The PDK used here is IHP SG13G2 with a modified .lib file: the timing, capacitance and power values were changed, while the .lef, .gds and wire RC files are unchanged. All results below are for the modified .lib, and differ from what the original PDK gives.

### src/rtl/hex_ascii_tx_serializer_if.sv
// Byte-stream bundle between a word source, the hex/ASCII serializer and a UART TX.
// DATA/START come from the source; TX_* is the valid/ready byte link to the UART.
interface hex_ascii_tx_serializer_if #(
    parameter int unsigned NIBBLES = 4
);
    logic [4*NIBBLES-1:0] DATA;
    logic                 START;
    logic                 BUSY;
    logic [7:0]           TX_DATA;
    logic                 TX_VALID;
    logic                 TX_READY;
    logic                 DONE;

    modport master (
        output DATA, START, TX_READY,
        input  BUSY, TX_DATA, TX_VALID, DONE
    );

    modport slave (
        input  DATA, START, TX_READY,
        output BUSY, TX_DATA, TX_VALID, DONE
    );
endinterface

### src/rtl/hex_ascii_tx_serializer.sv
// Prints a binary word as ASCII hex digits (MS nibble first) over a valid/ready byte link.
// Optional HEX_ASCII_CRLF_EN appends CR, LF after every word.
module hex_ascii_tx_serializer #(
    parameter int unsigned NIBBLES = 4,
    parameter bit          UPPER   = 1'b1
) (
    input logic                      CLK,
    input logic                      RST_N,
    hex_ascii_tx_serializer_if.slave bus
);
    localparam int unsigned W = 4 * NIBBLES;

`ifdef HEX_ASCII_CRLF_EN
    typedef enum logic [1:0] {StIdle, StDigit, StCr, StLf} state_e;
`else
    typedef enum logic [0:0] {StIdle, StDigit} state_e;
`endif

    state_e         state_q, state_d;
    logic [W-1:0]   shreg_q, shreg_d;
    logic [2:0]     cnt_q, cnt_d;
    logic [7:0]     tx_data_q, tx_data_d;
    logic           tx_valid_q, tx_valid_d;
    logic           busy_q, busy_d;
    logic           done_q, done_d;
    logic           finish;

    function automatic logic [7:0] encode(input logic [3:0] n);
        if (n < 4'd10) begin
            return 8'h30 + {4'h0, n};
        end
        return (UPPER ? 8'h41 : 8'h61) + {4'h0, n} - 8'd10;
    endfunction

    always_comb begin
        state_d    = state_q;
        shreg_d    = shreg_q;
        cnt_d      = cnt_q;
        tx_data_d  = tx_data_q;
        tx_valid_d = tx_valid_q;
        busy_d     = busy_q;
        done_d     = 1'b0;
        finish     = 1'b0;

        case (state_q)
            StIdle: begin
                if (bus.START) begin
                    shreg_d    = bus.DATA;
                    cnt_d      = 3'(NIBBLES - 1);
                    busy_d     = 1'b1;
                    tx_valid_d = 1'b1;
                    tx_data_d  = encode(bus.DATA[W-1 -: 4]);
                    state_d    = StDigit;
                end
            end
            StDigit: begin
                if (bus.TX_READY) begin
                    if (cnt_q != 3'd0) begin
                        shreg_d   = shreg_q << 4;
                        cnt_d     = cnt_q - 3'd1;
                        tx_data_d = encode(shreg_d[W-1 -: 4]);
                    end else begin
`ifdef HEX_ASCII_CRLF_EN
                        tx_data_d = 8'h0D;
                        state_d   = StCr;
`else
                        finish = 1'b1;
`endif
                    end
                end
            end
`ifdef HEX_ASCII_CRLF_EN
            StCr: begin
                if (bus.TX_READY) begin
                    tx_data_d = 8'h0A;
                    state_d   = StLf;
                end
            end
            StLf: begin
                if (bus.TX_READY) begin
                    finish = 1'b1;
                end
            end
`endif
            default: state_d = StIdle;
        endcase

        // Completion leaves TX_DATA holding the last byte; only TX_VALID matters.
        if (finish) begin
            state_d    = StIdle;
            busy_d     = 1'b0;
            tx_valid_d = 1'b0;
            done_d     = 1'b1;
        end
    end

    always_ff @(posedge CLK) begin
        if (!RST_N) begin
            state_q    <= StIdle;
            shreg_q    <= '0;
            cnt_q      <= 3'd0;
            tx_data_q  <= 8'h00;
            tx_valid_q <= 1'b0;
            busy_q     <= 1'b0;
            done_q     <= 1'b0;
        end else begin
            state_q    <= state_d;
            shreg_q    <= shreg_d;
            cnt_q      <= cnt_d;
            tx_data_q  <= tx_data_d;
            tx_valid_q <= tx_valid_d;
            busy_q     <= busy_d;
            done_q     <= done_d;
        end
    end

    assign bus.TX_DATA  = tx_data_q;
    assign bus.TX_VALID = tx_valid_q;
    assign bus.BUSY     = busy_q;
    assign bus.DONE     = done_q;
endmodule

### src/flat_wrapper.sv
// flat-port wrapper written by rule: the top's interface ports become plain ports
module hex_ascii_tx_serializer_flat 
#(
    parameter int unsigned NIBBLES = 4,
    parameter bit          UPPER   = 1'b1
)
  (CLK, RST_N, bus_DATA, bus_START, bus_TX_READY, bus_BUSY, bus_TX_DATA, bus_TX_VALID, bus_DONE);
  hex_ascii_tx_serializer_if #(.NIBBLES(NIBBLES)) bus_i ();
  input logic CLK;
  input logic RST_N;
  input wire logic [$bits(bus_i.DATA)-1:0] bus_DATA;
  input wire logic [$bits(bus_i.START)-1:0] bus_START;
  input wire logic [$bits(bus_i.TX_READY)-1:0] bus_TX_READY;
  output wire logic [$bits(bus_i.BUSY)-1:0] bus_BUSY;
  output wire logic [$bits(bus_i.TX_DATA)-1:0] bus_TX_DATA;
  output wire logic [$bits(bus_i.TX_VALID)-1:0] bus_TX_VALID;
  output wire logic [$bits(bus_i.DONE)-1:0] bus_DONE;
  assign bus_i.DATA = bus_DATA;
  assign bus_i.START = bus_START;
  assign bus_i.TX_READY = bus_TX_READY;
  assign bus_BUSY = bus_i.BUSY;
  assign bus_TX_DATA = bus_i.TX_DATA;
  assign bus_TX_VALID = bus_i.TX_VALID;
  assign bus_DONE = bus_i.DONE;
  hex_ascii_tx_serializer #(.NIBBLES(NIBBLES), .UPPER(UPPER)) u_core (.CLK(CLK), .RST_N(RST_N), .bus(bus_i));
endmodule
### config.mk
export PLATFORM = ihp-sg13g2
export DESIGN_NAME = hex_ascii_tx_serializer_flat
export DESIGN_NICKNAME = d
export VERILOG_FILES = /design/src/rtl/hex_ascii_tx_serializer_if.sv /design/src/rtl/hex_ascii_tx_serializer.sv /design/src/flat_wrapper.sv
export SDC_FILE = /design/constraint.sdc
export NUM_CORES = 1
export LEC_CHECK = 0
export BUFFER_PORTS_ARGS = -buffer_cell sg13g2_buf_2
export CORE_MARGIN = 18
export CORE_UTILIZATION = 35
export DETAILED_ROUTE_END_ITERATION = 8
export LIB_FILES = /design/modified/sg13g2_stdcell_typ_1p20V_25C.lib
export PLACE_DENSITY = 0.58
export SLEW_MARGIN = 20
export SYNTH_ARGS = -nofsm -noshare
export SYNTH_HDL_FRONTEND = slang
export SYNTH_SLANG_ARGS = --single-unit
### constraint.sdc
create_clock -name CLK -period 2 [get_ports CLK]
set_clock_uncertainty 0.2 [all_clocks]
set_input_delay 0.4 -clock CLK [delete_from_list [all_inputs] [get_ports CLK]]
set_output_delay 0.4 -clock CLK [all_outputs]
set_load 0.01 [all_outputs]
### ihp-sg13g2_excerpts/config.mk
# Excerpt of ihp-sg13g2/config.mk
# A value set with ?= is a default, which the design's own settings replace.
export DONT_USE_CELLS += \
sg13g2_lgcp_1 \
sg13g2_sighold \
sg13g2_slgcp_1 \
sg13g2_dfrbp_2
export IO_PLACER_V ?= Metal2
export IO_PLACER_H ?= Metal3
export MIN_ROUTING_LAYER    ?= Metal2
export MAX_ROUTING_LAYER    ?= Metal5
### ihp-sg13g2_excerpts/tech.lef
# Excerpt of ihp-sg13g2/lef/sg13g2_tech.lef
LAYER Metal2
  TYPE ROUTING ;
  DIRECTION VERTICAL ;
  PITCH 0.48 ;
  WIDTH 0.20 ;
END Metal2
LAYER Metal3
  TYPE ROUTING ;
  DIRECTION HORIZONTAL ;
  PITCH 0.42 ;
  WIDTH 0.20 ;
END Metal3
LAYER Metal4
  TYPE ROUTING ;
  DIRECTION VERTICAL ;
  PITCH 0.48 ;
  WIDTH 0.20 ;
END Metal4
LAYER Metal5
  TYPE ROUTING ;
  DIRECTION HORIZONTAL ;
  PITCH 0.42 ;
  WIDTH 0.20 ;
END Metal5
# Excerpt of ihp-sg13g2/lef/sg13g2_stdcell.lef
SITE CoreSite
  CLASS CORE ;
  SIZE 0.48 BY 3.78 ;
END CoreSite
### ihp-sg13g2_excerpts/setRC.tcl
# Excerpt of ihp-sg13g2/setRC.tcl
# Resistance in kohm and capacitance in pF, per um of wire. Final timing uses extracted values instead.
set_layer_rc -layer Metal2 -resistance 2.53519E-03 -capacitance 1.69121E-04
set_layer_rc -layer Metal3 -resistance 1.54329E-03 -capacitance 1.82832E-04
set_layer_rc -layer Metal4 -resistance 6.31424E-04 -capacitance 1.66454E-04
set_layer_rc -layer Metal5 -resistance 6.84051E-04 -capacitance 8.57431E-05
set_wire_rc -signal -resistance 2.07259E-03 -capacitance 1.73072E-04
set_wire_rc -clock -resistance 2.48603E-03 -capacitance 1.44812E-04
### ihp-sg13g2_excerpts/modified/cells.lib
/* modified .lib: these are not the original PDK's values */
/* Excerpt of the modified library that the flow read. It holds, for a selection of cell families,
   the type with the most instances after synthesis of the first run. It also covers part of the
   worst setup path after layout of the first run. Some of that path's arcs have their delay table,
   with only the index points near the path's slews and loads. Where several tables fit an arc's
   edges, the slowest sets its delay; tables that set no delay on this path are left out. The other
   tables are samples, cut to their first index points. Other cells, attributes and tables are
   omitted. */
/* /design/modified/sg13g2_stdcell_typ_1p20V_25C.lib (modified) */
library (sg13g2_stdcell_typ_1p20V_25C) {
  delay_model : table_lookup;
  capacitive_load_unit (1,pf);
  leakage_power_unit : "1pW";
  time_unit : "1ns";
  voltage_unit : "1V";
  nom_voltage : 1.2;
  power_lut_template (POWER_7x7ds1) {
    variable_1 : input_transition_time;
    variable_2 : total_output_net_capacitance;
  }
  lu_table_template (TIMING_DELAY_7x7ds1) {
    variable_1 : input_net_transition;
    variable_2 : total_output_net_capacitance;
  }
  power_lut_template (passive_POWER_7x1ds1) {
    variable_1 : input_transition_time;
  }
  cell (sg13g2_a21oi_1) {
    area : 9.072;
    cell_leakage_power : 117.911;
    pin (Y) {
      direction : "output";
      function : "!((A1*A2)+B1)";
      max_capacitance : 0.3;
      timing () {
        related_pin : "A1";
        timing_sense : negative_unate;
        timing_type : combinational;
        cell_rise (TIMING_DELAY_7x7ds1) {
          index_1 ("0.0186, 0.0966, 0.174");
          index_2 ("0.001, 0.0234");
          values ( \
            "0.0422192, 0.160833", \
            "0.065383, 0.190046", \
            "0.0780629, 0.214607" \
          );
        }
      }
      internal_power () {
        related_pin : "B1";
        rise_power (POWER_7x7ds1) {
          index_1 ("0.0186, 0.0966, 0.174");
          index_2 ("0.001, 0.0234, 0.039");
          values ( \
            "0.00185202, 0.00222153, 0.00218744", \
            "0.00180293, 0.00201601, 0.00205567", \
            "0.0019301, 0.00195279, 0.00200193" \
          );
        }
      }
    }
    pin (A1) {
      direction : "input";
      capacitance : 0.00256183;
      rise_capacitance : 0.00253803;
      fall_capacitance : 0.00258563;
    }
    pin (A2) {
      direction : "input";
      capacitance : 0.00259207;
      rise_capacitance : 0.00263145;
      fall_capacitance : 0.00255269;
    }
    pin (B1) {
      direction : "input";
      capacitance : 0.00244655;
      rise_capacitance : 0.00250648;
      fall_capacitance : 0.00238662;
    }
  }
  cell (sg13g2_a22oi_1) {
    area : 10.8486;
    pin (Y) {
      direction : "output";
      function : "!((A1*A2)+(B1*B2))";
      max_capacitance : 0.3;
      timing () {
        related_pin : "B2";
        timing_sense : negative_unate;
        timing_type : combinational;
        when : "(A1 * !A2)";
        cell_rise (TIMING_DELAY_7x7ds1) {
          index_1 ("0.0186, 0.0966");
          index_2 ("0.039, 0.0648");
          values ( \
            "0.244204, 0.377847", \
            "0.276343, 0.410363" \
          );
        }
      }
    }
    pin (A1) {
      direction : "input";
      capacitance : 0.00263807;
      rise_capacitance : 0.00261848;
      fall_capacitance : 0.00265765;
    }
    pin (A2) {
      direction : "input";
      capacitance : 0.00263134;
      rise_capacitance : 0.002675;
      fall_capacitance : 0.00258768;
    }
    pin (B1) {
      direction : "input";
      capacitance : 0.00258219;
      rise_capacitance : 0.00269879;
      fall_capacitance : 0.0024656;
    }
    pin (B2) {
      direction : "input";
      capacitance : 0.00256308;
      rise_capacitance : 0.00261697;
      fall_capacitance : 0.0025092;
    }
  }
  cell (sg13g2_and4_1) {
    area : 14.5152;
    cell_leakage_power : 191.405;
    pin (X) {
      direction : "output";
      function : "(A*B*C*D)";
      max_capacitance : 0.3;
      timing () {
        related_pin : "A";
        timing_sense : positive_unate;
        timing_type : combinational;
        cell_rise (TIMING_DELAY_7x7ds1) {
          index_1 ("0.0186, 0.0966");
          index_2 ("0.001, 0.0234");
          values ( \
            "0.152469, 0.263511", \
            "0.192772, 0.304733" \
          );
        }
      }
    }
    pin (A) {
      direction : "input";
      capacitance : 0.00260675;
      rise_capacitance : 0.00259204;
      fall_capacitance : 0.00262145;
    }
    pin (B) {
      direction : "input";
      capacitance : 0.00274537;
      rise_capacitance : 0.00278329;
      fall_capacitance : 0.00270744;
    }
    pin (C) {
      direction : "input";
      capacitance : 0.00274031;
      rise_capacitance : 0.00278847;
      fall_capacitance : 0.00269215;
    }
    pin (D) {
      direction : "input";
      capacitance : 0.00274907;
      rise_capacitance : 0.00280761;
      fall_capacitance : 0.00269051;
    }
  }
  cell (sg13g2_buf_1) {
    area : 7.2576;
    cell_leakage_power : 92.6663;
    pin (X) {
      direction : "output";
      function : "A";
      max_capacitance : 0.3;
      timing () {
        related_pin : "A";
        timing_sense : positive_unate;
        timing_type : combinational;
        cell_rise (TIMING_DELAY_7x7ds1) {
          index_1 ("0.0186, 0.0966");
          index_2 ("0.001, 0.0234");
          values ( \
            "0.0467188, 0.108396", \
            "0.0779958, 0.140274" \
          );
        }
      }
    }
    pin (A) {
      direction : "input";
      capacitance : 0.00230866;
      rise_capacitance : 0.00233858;
      fall_capacitance : 0.00227873;
    }
  }
  cell (sg13g2_buf_8) {
    area : 23.5872;
    pin (X) {
      direction : "output";
      function : "A";
      max_capacitance : 2.4;
      timing () {
        related_pin : "A";
        timing_sense : positive_unate;
        timing_type : combinational;
        cell_rise (TIMING_DELAY_7x7ds1) {
          index_1 ("0.3294, 0.6408");
          index_2 ("0.001, 0.1872");
          values ( \
            "0.144613, 0.22023", \
            "0.190711, 0.27531" \
          );
        }
      }
    }
    pin (A) {
      direction : "input";
      capacitance : 0.0087371;
      rise_capacitance : 0.00888303;
      fall_capacitance : 0.00859117;
    }
  }
  cell (sg13g2_dfrbpq_1) {
    area : 48.9888;
    cell_leakage_power : 398.202;
    pin (Q) {
      direction : "output";
      function : "IQ";
      max_capacitance : 0.3;
      timing () {
        related_pin : "CLK";
        timing_sense : non_unate;
        timing_type : rising_edge;
        cell_fall (TIMING_DELAY_7x7ds1) {
          index_1 ("0.0186, 0.0966");
          index_2 ("0.0234, 0.039, 0.0648");
          values ( \
            "0.292765, 0.341223, 0.421203", \
            "0.345594, 0.394244, 0.474181" \
          );
        }
      }
    }
    pin (CLK) {
      direction : "input";
      capacitance : 0.00216035;
      rise_capacitance : 0.00231609;
      fall_capacitance : 0.00197865;
      internal_power () {
        rise_power (passive_POWER_7x1ds1) {
          index_1 ("0.0186, 0.0966");
          values ( \
            "0.00872697, 0.0084218" \
          );
        }
      }
    }
    pin (D) {
      direction : "input";
      capacitance : 0.0011073;
      rise_capacitance : 0.00109943;
      fall_capacitance : 0.00111518;
    }
    pin (RESET_B) {
      direction : "input";
      capacitance : 0.00396759;
      rise_capacitance : 0.00397534;
      fall_capacitance : 0.00396114;
    }
    ff (IQ,IQN) {
      clear : "RESET_B'";
      clocked_on : "CLK";
      next_state : "D";
    }
  }
  cell (sg13g2_inv_1) {
    area : 5.4432;
    cell_leakage_power : 63.0032;
    pin (Y) {
      direction : "output";
      function : "!(A)";
      max_capacitance : 0.3;
      timing () {
        related_pin : "A";
        timing_sense : negative_unate;
        timing_type : combinational;
        cell_rise (TIMING_DELAY_7x7ds1) {
          index_1 ("0.0186, 0.0966, 0.174");
          index_2 ("0.001, 0.0234, 0.039");
          values ( \
            "0.0263228, 0.108668, 0.164015", \
            "0.0509868, 0.163045, 0.220598", \
            "0.0633079, 0.206118, 0.270383" \
          );
        }
      }
    }
    pin (A) {
      direction : "input";
      capacitance : 0.00249468;
      rise_capacitance : 0.0025397;
      fall_capacitance : 0.00244967;
    }
  }
  cell (sg13g2_mux2_1) {
    area : 18.144;
    cell_leakage_power : 219.242;
    pin (X) {
      direction : "output";
      function : "(!S*A0)+(S*A1)";
      max_capacitance : 0.3;
      timing () {
        related_pin : "A0";
        timing_sense : positive_unate;
        timing_type : combinational;
        cell_rise (TIMING_DELAY_7x7ds1) {
          index_1 ("0.0186, 0.0966");
          index_2 ("0.001, 0.0234");
          values ( \
            "0.103424, 0.195873", \
            "0.149915, 0.242799" \
          );
        }
      }
      internal_power () {
        related_pin : "S";
        rise_power (POWER_7x7ds1) {
          index_1 ("0.0186, 0.0966, 0.174");
          index_2 ("0.001, 0.0234, 0.039");
          values ( \
            "0.00726142, 0.0075659, 0.0075879", \
            "0.00718834, 0.00747738, 0.0075241", \
            "0.00716338, 0.00739578, 0.00744506" \
          );
        }
      }
    }
    pin (A0) {
      direction : "input";
      capacitance : 0.0030308;
      rise_capacitance : 0.00307708;
      fall_capacitance : 0.00298451;
    }
    pin (A1) {
      direction : "input";
      capacitance : 0.00314422;
      rise_capacitance : 0.00319032;
      fall_capacitance : 0.00309813;
    }
    pin (S) {
      direction : "input";
      capacitance : 0.00550484;
      rise_capacitance : 0.00555528;
      fall_capacitance : 0.00545439;
    }
  }
  cell (sg13g2_nand2_1) {
    area : 7.2576;
    cell_leakage_power : 112.931;
    pin (Y) {
      direction : "output";
      function : "!(A*B)";
      max_capacitance : 0.3;
      timing () {
        related_pin : "B";
        timing_sense : negative_unate;
        timing_type : combinational;
        cell_fall (TIMING_DELAY_7x7ds1) {
          index_1 ("0.0186, 0.0966");
          index_2 ("0.001, 0.0234");
          values ( \
            "0.052942, 0.193544", \
            "0.0901385, 0.249241" \
          );
        }
      }
    }
    pin (A) {
      direction : "input";
      capacitance : 0.00291479;
      rise_capacitance : 0.00295692;
      fall_capacitance : 0.00287266;
    }
    pin (B) {
      direction : "input";
      capacitance : 0.0030079;
      rise_capacitance : 0.00312699;
      fall_capacitance : 0.0028888;
    }
  }
  cell (sg13g2_nor3_1) {
    area : 9.072;
    cell_leakage_power : 95.0841;
    pin (Y) {
      direction : "output";
      function : "!(A+B+C)";
      max_capacitance : 0.3;
      timing () {
        related_pin : "A";
        timing_sense : negative_unate;
        timing_type : combinational;
        cell_rise (TIMING_DELAY_7x7ds1) {
          index_1 ("0.0186, 0.0966, 0.174");
          index_2 ("0.001, 0.0234");
          values ( \
            "0.118988, 0.427183", \
            "0.158627, 0.469625", \
            "0.1827, 0.503259" \
          );
        }
      }
    }
    pin (A) {
      direction : "input";
      capacitance : 0.00328197;
      rise_capacitance : 0.00323744;
      fall_capacitance : 0.00332648;
    }
    pin (B) {
      direction : "input";
      capacitance : 0.00329426;
      rise_capacitance : 0.00328379;
      fall_capacitance : 0.00330475;
    }
    pin (C) {
      direction : "input";
      capacitance : 0.00315965;
      rise_capacitance : 0.00324404;
      fall_capacitance : 0.00307526;
    }
  }
  cell (sg13g2_o21ai_1) {
    area : 9.072;
    cell_leakage_power : 164.632;
    pin (Y) {
      direction : "output";
      function : "!((A1+A2)*B1)";
      max_capacitance : 0.3;
      timing () {
        related_pin : "A1";
        timing_sense : negative_unate;
        timing_type : combinational;
        cell_rise (TIMING_DELAY_7x7ds1) {
          index_1 ("0.0186, 0.0966, 0.174");
          index_2 ("0.001, 0.0234");
          values ( \
            "0.0661731, 0.221391", \
            "0.0943948, 0.253472", \
            "0.112745, 0.280927" \
          );
        }
      }
    }
    pin (A1) {
      direction : "input";
      capacitance : 0.00357384;
      rise_capacitance : 0.00367203;
      fall_capacitance : 0.00347566;
    }
    pin (A2) {
      direction : "input";
      capacitance : 0.00354104;
      rise_capacitance : 0.00373919;
      fall_capacitance : 0.00334288;
    }
    pin (B1) {
      direction : "input";
      capacitance : 0.00340221;
      rise_capacitance : 0.0034976;
      fall_capacitance : 0.00330682;
    }
  }
  cell (sg13g2_or3_1) {
    area : 12.7008;
    cell_leakage_power : 157.281;
    pin (X) {
      direction : "output";
      function : "(A+B+C)";
      max_capacitance : 0.3;
      timing () {
        related_pin : "A";
        timing_sense : positive_unate;
        timing_type : combinational;
        cell_fall (TIMING_DELAY_7x7ds1) {
          index_1 ("0.0186, 0.0966, 0.174");
          index_2 ("0.001, 0.0234, 0.039");
          values ( \
            "0.206096, 0.322259, 0.380962", \
            "0.247958, 0.364362, 0.423618", \
            "0.277182, 0.395419, 0.454736" \
          );
        }
      }
    }
    pin (A) {
      direction : "input";
      capacitance : 0.00204944;
      rise_capacitance : 0.0020578;
      fall_capacitance : 0.00204109;
    }
    pin (B) {
      direction : "input";
      capacitance : 0.00199683;
      rise_capacitance : 0.00202586;
      fall_capacitance : 0.0019678;
    }
    pin (C) {
      direction : "input";
      capacitance : 0.00189843;
      rise_capacitance : 0.00197452;
      fall_capacitance : 0.00182236;
    }
  }
  cell (sg13g2_tiehi) {
    area : 7.2576;
    cell_leakage_power : 87.6798;
    pin (L_HI) {
      direction : "output";
      function : "1";
    }
  }
  cell (sg13g2_xnor2_1) {
    area : 14.5152;
    cell_leakage_power : 173.343;
    pin (Y) {
      direction : "output";
      function : "!(A^B)";
      max_capacitance : 0.3;
      timing () {
        related_pin : "A";
        timing_sense : non_unate;
        timing_type : combinational;
        cell_rise (TIMING_DELAY_7x7ds1) {
          index_1 ("0.0186, 0.0966, 0.174");
          index_2 ("0.001, 0.0234");
          values ( \
            "0.069627, 0.238611", \
            "0.10488, 0.279786", \
            "0.12678, 0.31535" \
          );
        }
      }
    }
    pin (A) {
      direction : "input";
      capacitance : 0.00579044;
      rise_capacitance : 0.00582463;
      fall_capacitance : 0.00575626;
    }
    pin (B) {
      direction : "input";
      capacitance : 0.00524096;
      rise_capacitance : 0.0052629;
      fall_capacitance : 0.00521902;
    }
  }
}
The following results are with the modified .lib, not the original.
=== After elaboration in Yosys (flattened, before gate mapping) ===
Cells that the tools add are included.
W data, S select, Z words.

* Output and inout port bits: 11
* Flip-flop bits (word level): 26

* $lt $le $gt $ge: 2
* Reductions and logical operators: 4
* Muxes and demuxes: 29
* Add/subtract/negate cells: 7
* Equality and inequality tests: 3
* Bitwise gates (word level): 2

{| class="wikitable"
|+ Operators with widths
! operator !! count
|-
| $mux W8 || 7
|-
| $mux W12 || 3
|-
| $pmux W12 S2 || 1
|-
| $add A7 B4 Y8 const A || 2
|-
| $pmux W8 S2 || 1
|-
| $sub A8 B4 Y8 const B || 2
|-
| $add A6 B4 Y7 const A || 2
|-
| $mux W1 || 13
|-
| $mux W3 || 3
|-
| $lt A4 B4 Y1 const B || 2
|-
| $ne A2 B2 Y1 const B || 3
|-
| $pmux W3 S2 || 1
|-
| $reduce_and A3 Y1 || 1
|-
| $reduce_bool A3 Y1 || 1
|-
| $sub A3 B1 Y3 const B || 1
|-
| $not A1 Y1 || 2
|-
| $reduce_and A2 Y1 || 1
|-
| $reduce_or A2 Y1 || 1
|}

=== Logic depth before layout (Yosys ltp) ===
Gate-level depths: netlist of the first run.

* Depth in word-level cells: 9
* Gate-level depth with buffers: 7

=== Least setup slack after synthesis of the first run ===
OpenSTA, ideal clock, no wires.

* Path kind: input-to-reg
* Start: in bus_TX_READY
* End: reg u_core.tx_data_q[1], in the netlist u_core.bus.TX_DATA[1]
* Path slack: 0.623 ns
* Arrival time: 1.000 ns
* Path buffers: 1
* Required time: 1.623 ns
* Stages: 5
* Cells stage by stage: nand2_2 -> o21ai_1 -> buf_2 -> o21ai_1 -> o21ai_1

* Longest elaborated chain between the ends: 2

{| class="wikitable"
|+ RTL lines
! what !! line !! source
|-
| start: declaration || flat_wrapper.sv:13 || <nowiki>input wire logic [$bits(bus_i.TX_READY)-1:0] bus_TX_READY;</nowiki>
|-
| $ne A2 B2 Y1 (no source line) || n/a ||
|-
| $reduce_and A3 Y1 (no source line) || n/a ||
|-
| end signal: assignment || hex_ascii_tx_serializer.sv:110 || <nowiki>tx_data_q <= tx_data_d;</nowiki>
|-
| end: declaration || hex_ascii_tx_serializer.sv:22 || <nowiki>logic [7:0] tx_data_q, tx_data_d;</nowiki>
|}

Every way passes these cells.
A chain may end at the register's enable or synchronous reset.

=== Final worst setup path of the first run ===
* Start: reg u_core.cnt_q[0]
* End: reg u_core.shreg_q[7]

* Longest elaborated chain between the ends: 3

{| class="wikitable"
|+ RTL lines
! what !! line !! source
|-
| start: declaration || hex_ascii_tx_serializer.sv:21 || <nowiki>logic [2:0] cnt_q, cnt_d;</nowiki>
|-
| start signal: assignment || hex_ascii_tx_serializer.sv:109 || <nowiki>cnt_q <= cnt_d;</nowiki>
|-
| $reduce_bool A3 Y1 || hex_ascii_tx_serializer.sv:58 || <nowiki>if (cnt_q != 3'd0) begin</nowiki>
|-
| $ne A2 B2 Y1 (no source line) || n/a ||
|-
| $reduce_and A3 Y1 (no source line) || n/a ||
|-
| end signal: assignment || hex_ascii_tx_serializer.sv:108 || <nowiki>shreg_q <= shreg_d;</nowiki>
|-
| end: declaration || hex_ascii_tx_serializer.sv:20 || <nowiki>logic [W-1:0] shreg_q, shreg_d;</nowiki>
|}

Every way passes these cells.

=== Use of the excerpt's cells after synthesis of the first run ===
{| class="wikitable"
|+ Instances and area
! library cell !! count !! area of all instances (um^2)
|-
| dfrbpq_1 || 24 || 1175.7
|-
| nand2_1 || 19 || 137.9
|-
| a21oi_1 || 18 || 163.3
|-
| o21ai_1 || 13 || 117.9
|-
| mux2_1 || 12 || 217.7
|-
| nor3_1 || 7 || 63.5
|-
| buf_1 || 6 || 43.5
|-
| inv_1 || 5 || 27.2
|-
| xnor2_1 || 2 || 29.0
|-
| or3_1 || 2 || 25.4
|-
| buf_8 || 1 || 23.6
|-
| and4_1 || 1 || 14.5
|-
| a22oi_1 || 1 || 10.8
|-
| tiehi || 1 || 7.3
|-
| types not in the excerpt (12) || 29 || 286.7
|-
| total || 141 || 2344.2
|}

=== Slew, load and delay along the final worst setup path of the first run ===
Extracted parasitics: loads include the wires, and delays are computed at the effective capacitance, not at the whole load.

* Path kind: reg-to-reg
* Launch clock arrival: 0.1753 ns

{| class="wikitable"
|+ Arcs
! library cell !! timing arc !! transitions !! input wire delay (ns) !! input transition (ns) !! fanout !! output load (pF) !! cell delay (ns)
|-
| dfrbpq_1 || CLK->Q || rise->fall || 0.0000 || 0.0381 || 6 || 0.0255 || 0.3124
|-
| or3_1 || A->X || fall->fall || 0.0002 || 0.1177 || 2 || 0.0111 || 0.3085
|-
| a22oi_1 || B2->Y || fall->rise || 0.0001 || 0.0893 || 7 || 0.0411 || 0.2839
|-
| buf_8 || A->X || rise->rise || 0.0002 || 0.3306 || 8 || 0.0362 || 0.1589
|-
| buf_1 || A->X || rise->rise || 0.0005 || 0.0414 || 4 || 0.0217 || 0.1130
|-
| nand2_1 || B->Y || rise->fall || 0.0002 || 0.0900 || 1 || 0.0060 || 0.1223
|-
| a21oi_1 || A1->Y || fall->rise || 0.0001 || 0.0799 || 1 || 0.0028 || 0.0702
|}

* Arrival time: 1.5459 ns
* Required time: 1.8044 ns
* Path slack: 0.2585 ns

The following results are with the modified .lib, not the original.
==> results.txt, run 1 <==
Row cnt = 21
Total of max-cap violations = 0
Critical-path maximum fanout = 8
Clk buf depth = 2
Root Buffer = buf_4
Logic pwr share = 14.7%
R2r worst-path depth = 6
Tot GR Track Use = 4.671%
Synth Area per Inst = 16.63 um2
# diodes = 0
Clk pin slew, worst setup/hold paths = 0.04 ns
Core Area = 6477 um2
Crit-path slowest cell = dfrbpq_1
Drt total wl = 4.410 mm
Htree depth = 2
Number of global-route vias before repair = 1160
Pins over their fanout limit = 0
I/O pin count = 31
Crit path DAT = 1.55 ns
WHS Path Cells = 2
Critical Path RT = 1.80 ns
Crit Reg-Reg Startpoint = u_core.cnt_q[0]$_SDFFE_PN0P_
Port Buffers = 29
Min Hold Slack = 0.1947 ns
Clock share of power = 20.6%
Status = complete, no violations
Sequential share of the synthesized area = 50.16%
Gr ovfl total = 0
CP Cell Sequence = or3_1 > a22oi_1 > buf_8 > buf_1 > nand2_1 > a21oi_1
Startpoint Class = flip-flop
PD cells = 307.6 nW/um2
Switching power of the nets = 0.0001817 W
Count of different cell masters after synthesis = 26
Chip Height = 117.8 um
WL per Instance = 22.39 um
Initial core utilization = 36.19%
Via density = 5.391
Via count = 1062
First-pass GRT wire length = 7.185 mm
DP Wirelength = 3.559 mm
Sw frac = 20.84%
# setup viols final = 0
Buf+Inv Stages, Crit Path = 2
Crit path max-delay family = simple AND/OR/NAND/NOR gates
Highest Clock Rate = 0.5742 GHz
Resized cells post-CTS = 0
Clk Latency, worst-skew pair = 0.18 ns
Kind of critical path = flip-flop to flip-flop
Initial antenna violation count = 0
CTS tree = done
Worst path max stage delay = 0.31 ns
Syn. warnings = 1
Peak supply drop = 3.099 mV
Crit Reg-Reg Endpoint = u_core.shreg_q[7]$_SDFFE_PN0P_
ANT nets after route = 0
Pin count of the biggest net entering global routing = 9
Hold path start = u_core.bus.TX_VALID$_SDFFE_PP0P_
Slew HR = 86.81%
Worst Max-Slew Pin Slew = 0.3307 ns
Setup Buffers After CTS = 0
RSZ-0062 raised after global routing = false
Die Footprint = 13890 um2
NumNets Final = 219
Drt initial violations = 54
Post-Synthesis Cells = 141
Most frequent cells in the layout = buf_2, dfrbpq_1, tiehi
Leakage Power = 340.9 nW
Fin. Hold Viols = 0
N_taps = 0
Crit end category = flip-flop
Area Overhead vs Synth = 20.90%
FF+latch count, synth = 24
Internal = 0.0006898 W
Drt pass-1 iters = 4
Hold Path Sink = u_core.bus.TX_VALID$_SDFFE_PP0P_
Num CTS Buffers = 5
Die Width = 117.8 um
Worst hold path class = flip-flop to flip-flop
Period utilization = 87.07%
Setup TNS = 0 ns
Mapped cell area = 2344 um2
Cts hold-fix bufs = 0
Layout cell share with drive strength beyond 1 = 21.83%
Period minus WS final = 1.741 ns
Top_reg_cell synth = dfrbpq_1
Placer Congestion = 0.4707
Commonest non-fill, non-tap cell in the layout = buf_2
Clk sinks = 24
Worst R2R Setup Slack = 0.26 ns
Register share of total power = 64.7%
Residual DRC = 0
Fin. max-slew vios = 0
[cell usage after synthesis, types with 2 or more instances]
| master | count | area [um2] |
|---|---|---|
| nand2b_1 | 4 | 36.29 |
| nand2_2 | 7 | 76.20 |
| mux2_1 | 12 | 217.7 |
| buf_2 | 3 | 27.22 |
| xnor2_1 | 2 | 29.03 |
| nand2_1 | 19 | 137.9 |
| a21oi_1 | 18 | 163.3 |
| buf_1 | 6 | 43.55 |
| dfrbpq_1 | 24 | 1176 |
| o21ai_1 | 13 | 117.9 |
| nor3_1 | 7 | 63.50 |
| nor2_1 | 2 | 14.52 |
| nor2b_1 | 2 | 18.14 |
| or3_1 | 2 | 25.40 |
| nand3_1 | 5 | 45.36 |
| inv_1 | 5 | 27.22 |
[metrics by stage]
stage	power (W)	utilization [%]	instances	area, um2	setup WS, ns
2_1_floorplan	0.0006486	-	164	2511	0.6231
3_3_place_gp	0.0006957	42.63	192	2762	0.3824
3_5_place_dp	0.0006986	42.63	192	2762	0.2834
4_1_cts	0.0008808	43.75	197	2834	0.2796
5_1_grt	0.0009161	43.75	197	2834	0.1570
6_report	0.0008719	43.75	197	2834	0.2585
[power by group through the flow]
stage	registers, W	logic [W]	clock network, W
finish	0.000564	0.000128	0.000179
global route	0.000568	0.000145	0.000203
floorplan	0.000567	0.0000813	0
CTS	0.000564	0.000129	0.000188
global placement	0.000570	0.000126	0
detailed placement	0.000570	0.000128	0
[cell families (layout without fill, tap and decap cells)]
family,after synthesis,in the layout,synth area share (%)
and+or+nand+nor,53,53,20.51
xor gates and xnor gates,2,2,1.238
buffers and inverters,15,48,5.186
DFF,24,24,50.16
muxes,12,12,9.288
AOI/OAI and AO/OA,33,33,13.00
other,2,25,0.6192
[how the worst max path moves through the flow]
| stage | start | slack (ns) | depth (start not counted) | to |
|---|---|---|---|---|
| after floorplan | bus_TX_READY | 0.62 | 5 | u_core.bus.TX_DATA[1]$_SDFFE_PN0P_ |
| after global placement | bus_TX_READY | 0.38 | 7 | u_core.shreg_q[4]$_SDFFE_PN0P_ |
| after detailed placement | bus_TX_READY | 0.28 | 7 | u_core.shreg_q[7]$_SDFFE_PN0P_ |
| after CTS | u_core.cnt_q[0]$_SDFFE_PN0P_ | 0.28 | 6 | u_core.shreg_q[7]$_SDFFE_PN0P_ |
| after global routing | u_core.cnt_q[0]$_SDFFE_PN0P_ | 0.16 | 6 | u_core.shreg_q[7]$_SDFFE_PN0P_ |
| final | u_core.cnt_q[0]$_SDFFE_PN0P_ | 0.26 | 6 | u_core.shreg_q[7]$_SDFFE_PN0P_ |
[per-layer routing]
layer,track usage [%],up-vias,wire [um]
Metal1,-,586,-
Metal2,11.22,472,2386
Metal4,0,0,5
Metal5,0,-,0
Metal3,7.866,4,2017
[worst reg2reg max path, stage by stage (launching register included)]
cell      delay, ns
dfrbpq_1       0.31
or3_1          0.31
a22oi_1        0.28
buf_8          0.16
buf_1          0.11
nand2_1        0.12
a21oi_1        0.07
[flip-flops by register name (all words and copies together) (netlist names)]
| register | count |
|---|---|
| u_core.cnt_q | 3 |
| u_core.state_q | 1 |
| u_core.bus.DONE | 1 |
| u_core.bus.TX_VALID | 1 |
| u_core.bus.TX_DATA | 6 |
| u_core.shreg_q | 12 |
[layout make-up]
| cell class | count | area, um2 |
|---|---|---|
| clock buffers | 5 | 72.58 |
| fillers | 406 | 3643 |
| inverters | 5 | 27.22 |
| multi-input cells | 100 | 1032 |
| flip-flops and latches | 24 | 1176 |
| tie cells | 25 | 181.4 |
| repair buffers | 38 | 344.7 |
No activity file was read; power rests on OpenSTA's default activity.
==> inputs of run 2 (changes only) <==
Settings changed: CAP_MARGIN set to 5.
Clock period 2 ns to 1.8 ns, I/O delays scaled along.
The following results are with the modified .lib, not the original.
==> run 2 against run 1 <==
Register-to-register slack got worse by 0.06 ns; via count increased by 2.6%; fmax increased by 8.6%; sequential share of layout area unchanged; flip-flop and latch count unchanged; non-clock buffer count increased by 2; die area unchanged; final cell count increased by 1.0%; sequential power increased by 11%; critical path depth decreased by 1; core utilization unchanged; critical endpoint is now u_core.shreg_q[4]$_SDFFE_PN0P_; largest cell class unchanged; largest power group unchanged; highest routed layer unchanged.
==> results.txt, run 2 (synthesized netlist as in run 1, its figures left out) <==
Logic pwr share = 14.5% (-0.2 points)
Register Area = 1176 um2 (unchanged)
Crit path DAT = 1.41 ns (-0.14 ns)
Pins over their fanout limit = 0 (unchanged)
N_taps = 0 (unchanged)
Sw frac = 20.51% (-0.33 points)
Via density = 5.477 (+1.6%)
Drt pass-1 iters = 4 (unchanged)
Crit path max-delay family = flip-flops
Tot GR Track Use = 4.604% (-0.066 points)
Port Buffers = 29 (unchanged)
I/O pin count = 31 (unchanged)
Die Width = 117.8 um (unchanged)
Register share of total power = 65.2% (+0.5 points)
Setup TNS = 0 ns (unchanged)
Crit-path slowest cell = dfrbpq_1
# diodes = 0 (unchanged)
Critical-path maximum fanout = 7 (-1)
Area Overhead vs Synth = 20.90% (unchanged)
Fin. max-slew vios = 0 (unchanged)
Critical Path RT = 1.60 ns (-0.20 ns)
Core Area = 6477 um2 (unchanged)
Pin count of the biggest net entering global routing = 9 (unchanged)
Placer Congestion = 0.4696 (-0.23%)
RSZ-0062 raised after global routing = false
Worst hold path class = flip-flop to flip-flop
Startpoint Class = flip-flop
NumNets Final = 221 (+0.91%)
Period minus WS final = 1.604 ns (-0.1374 ns)
First-pass GRT wire length = 7.092 mm (-1.3%)
Peak supply drop = 1.558 mV (-50%)
Setup WS post-layout = 0.1960 ns (-0.06256 ns)
Commonest non-fill, non-tap cell in the layout = buf_2
Status = complete, no violations
Setup Buffers After CTS = 0 (unchanged)
Root Buffer = buf_4
Clk buf depth = 2 (unchanged)
Multi-input gate area = 1032 um2 (unchanged)
CP Cell Sequence = nand2_2 > o21ai_1 > buf_1 > nand2_1 > a21oi_1
# setup viols final = 0 (unchanged)
Drt total wl = 4.359 mm (-1.2%)
Clk sinks = 24 (unchanged)
Switching power of the nets = 0.0001973 W (+8.6%)
Via count = 1090 (+2.6%)
Worst path max stage delay = 0.39 ns (+0.08 ns)
WL per Instance = 21.90 um (-2.1%)
Fillers = 424 (+4.4%)
Largest register FFs = 12 (unchanged)
ANT nets after route = 0 (unchanged)
Fin. Hold Viols = 0 (unchanged)
Internal = 0.0007641 W (+11%)
Biggest register = u_core.shreg_q
DP Wirelength = 3.592 mm (+0.91%)
Cts hold-fix bufs = 0 (unchanged)
Htree depth = 2 (unchanged)
Crit end category = flip-flop
Worst Max-Slew Pin Slew = 0.2523 ns (-0.07837 ns)
Number of global-route vias before repair = 1128 (-2.8%)
Buf+Inv Stages, Crit Path = 1 (-1)
PD cells = 339.3 nW/um2 (+10%)
Fin util = 43.75% (unchanged)
Clk Latency, worst-skew pair = 0.18 ns (about the same)
Highest Clock Rate = 0.6234 GHz (+8.6%)
Row cnt = 21 (unchanged)
Initial core utilization = 36.19% (unchanged)
Layout cell share with drive strength beyond 1 = 21.61% (-0.22 points)
Die Footprint = 13890 um2 (unchanged)
Initial antenna violation count = 0 (unchanged)
CTS tree = done
Period utilization = 89.11% (+2.0 points)
Most frequent cells in the layout = buf_2, dfrbpq_1, tiehi
Drt initial violations = 55 (+1.9%)
Total of max-cap violations = 0 (unchanged)
Clk pin slew, worst setup/hold paths = 0.04 ns (about the same)
Leakage Power = 335.2 nW (-1.6%)
Residual DRC = 0 (unchanged)
Clock share of power = 20.3% (-0.3 points)
Chip Height = 117.8 um (unchanged)
Slew HR = 89.94% (+3.1 points)
Gr ovfl total = 0 (unchanged)
Kind of critical path = flip-flop to flip-flop
Num CTS Buffers = 5 (unchanged)
Total power = 0.0009617 W (+10%)
DP Worst Slack = 0.1648 ns (-0.1186 ns)
[run 2: power groups by stage]
stage / sequential (W) / clock, W / combinational [W]
6_report: 0.000627 / 0.000195 / 0.000140
5_1_grt: 0.000630 / 0.000225 / 0.000157
4_1_cts: 0.000627 / 0.000203 / 0.000140
3_5_place_dp: 0.000633 / 0 / 0.000140
3_3_place_gp: 0.000632 / 0 / 0.000138
2_1_floorplan: 0.000630 / 0 / 0.0000904
[run 2: metrics by stage]
| step | hold slack, ns | cells | cell area (um2) |
|---|---|---|---|
| after CTS | 0.1904 | 199 | 2832 |
| final | 0.2004 | 199 | 2834 |
| after detailed placement | 0.1894 | 194 | 2760 |
| after floorplan | 0.1696 | 164 | 2511 |
| after global placement | 0.1782 | 194 | 2760 |
| after global routing | 0.1976 | 199 | 2834 |
[run 2: worst reg2reg max path, delay by kind of cell, from the launching register on]
| kind | cells | stage delay (ns) |
|---|---|---|
| buffers and inverters | 1 | 0.21 |
| AND/OR/NAND/NOR | 2 | 0.29 |
| flip-flops | 1 | 0.39 |
| AO/OA/AOI/OAI | 2 | 0.34 |
[run 2: worst paths after layout]
check | startpoint | to | slack (ns) | depth (start not counted)
worst max register to register | u_core.state_q$_SDFF_PP0_ | u_core.shreg_q[4]$_SDFFE_PN0P_ | 0.20 | 5
worst min-delay path | u_core.bus.TX_VALID$_SDFFE_PP0P_ | u_core.bus.TX_VALID$_SDFFE_PP0P_ | 0.20 | 2
worst min register to register | u_core.bus.TX_VALID$_SDFFE_PP0P_ | u_core.bus.TX_VALID$_SDFFE_PP0P_ | 0.20 | 2
worst max-delay path | u_core.state_q$_SDFF_PP0_ | u_core.shreg_q[4]$_SDFFE_PN0P_ | 0.20 | 5
[run 2: final cells by class]
type | count | share of cell area (%)
timing repair buffer | 40 | 12.10
inverter | 5 | 1.024
multi-input combinational | 100 | 36.43
clock buffer | 5 | 2.561
tie | 25 | 6.402
sequential | 24 | 41.49
[run 2: repair_timing]
item	CTS	global route
setup endpoints to repair	0	1
hold endpoints to repair	0	0
gates resized for setup	0	1
[run 2: metal layers]
metal   up-vias  wire (um)  global-route usage (%)
Metal4        0         34                       0
Metal3       14       1991                   7.661
Metal5        -          0                       0
Metal1      590          -                       -
Metal2      486       2334                   11.18
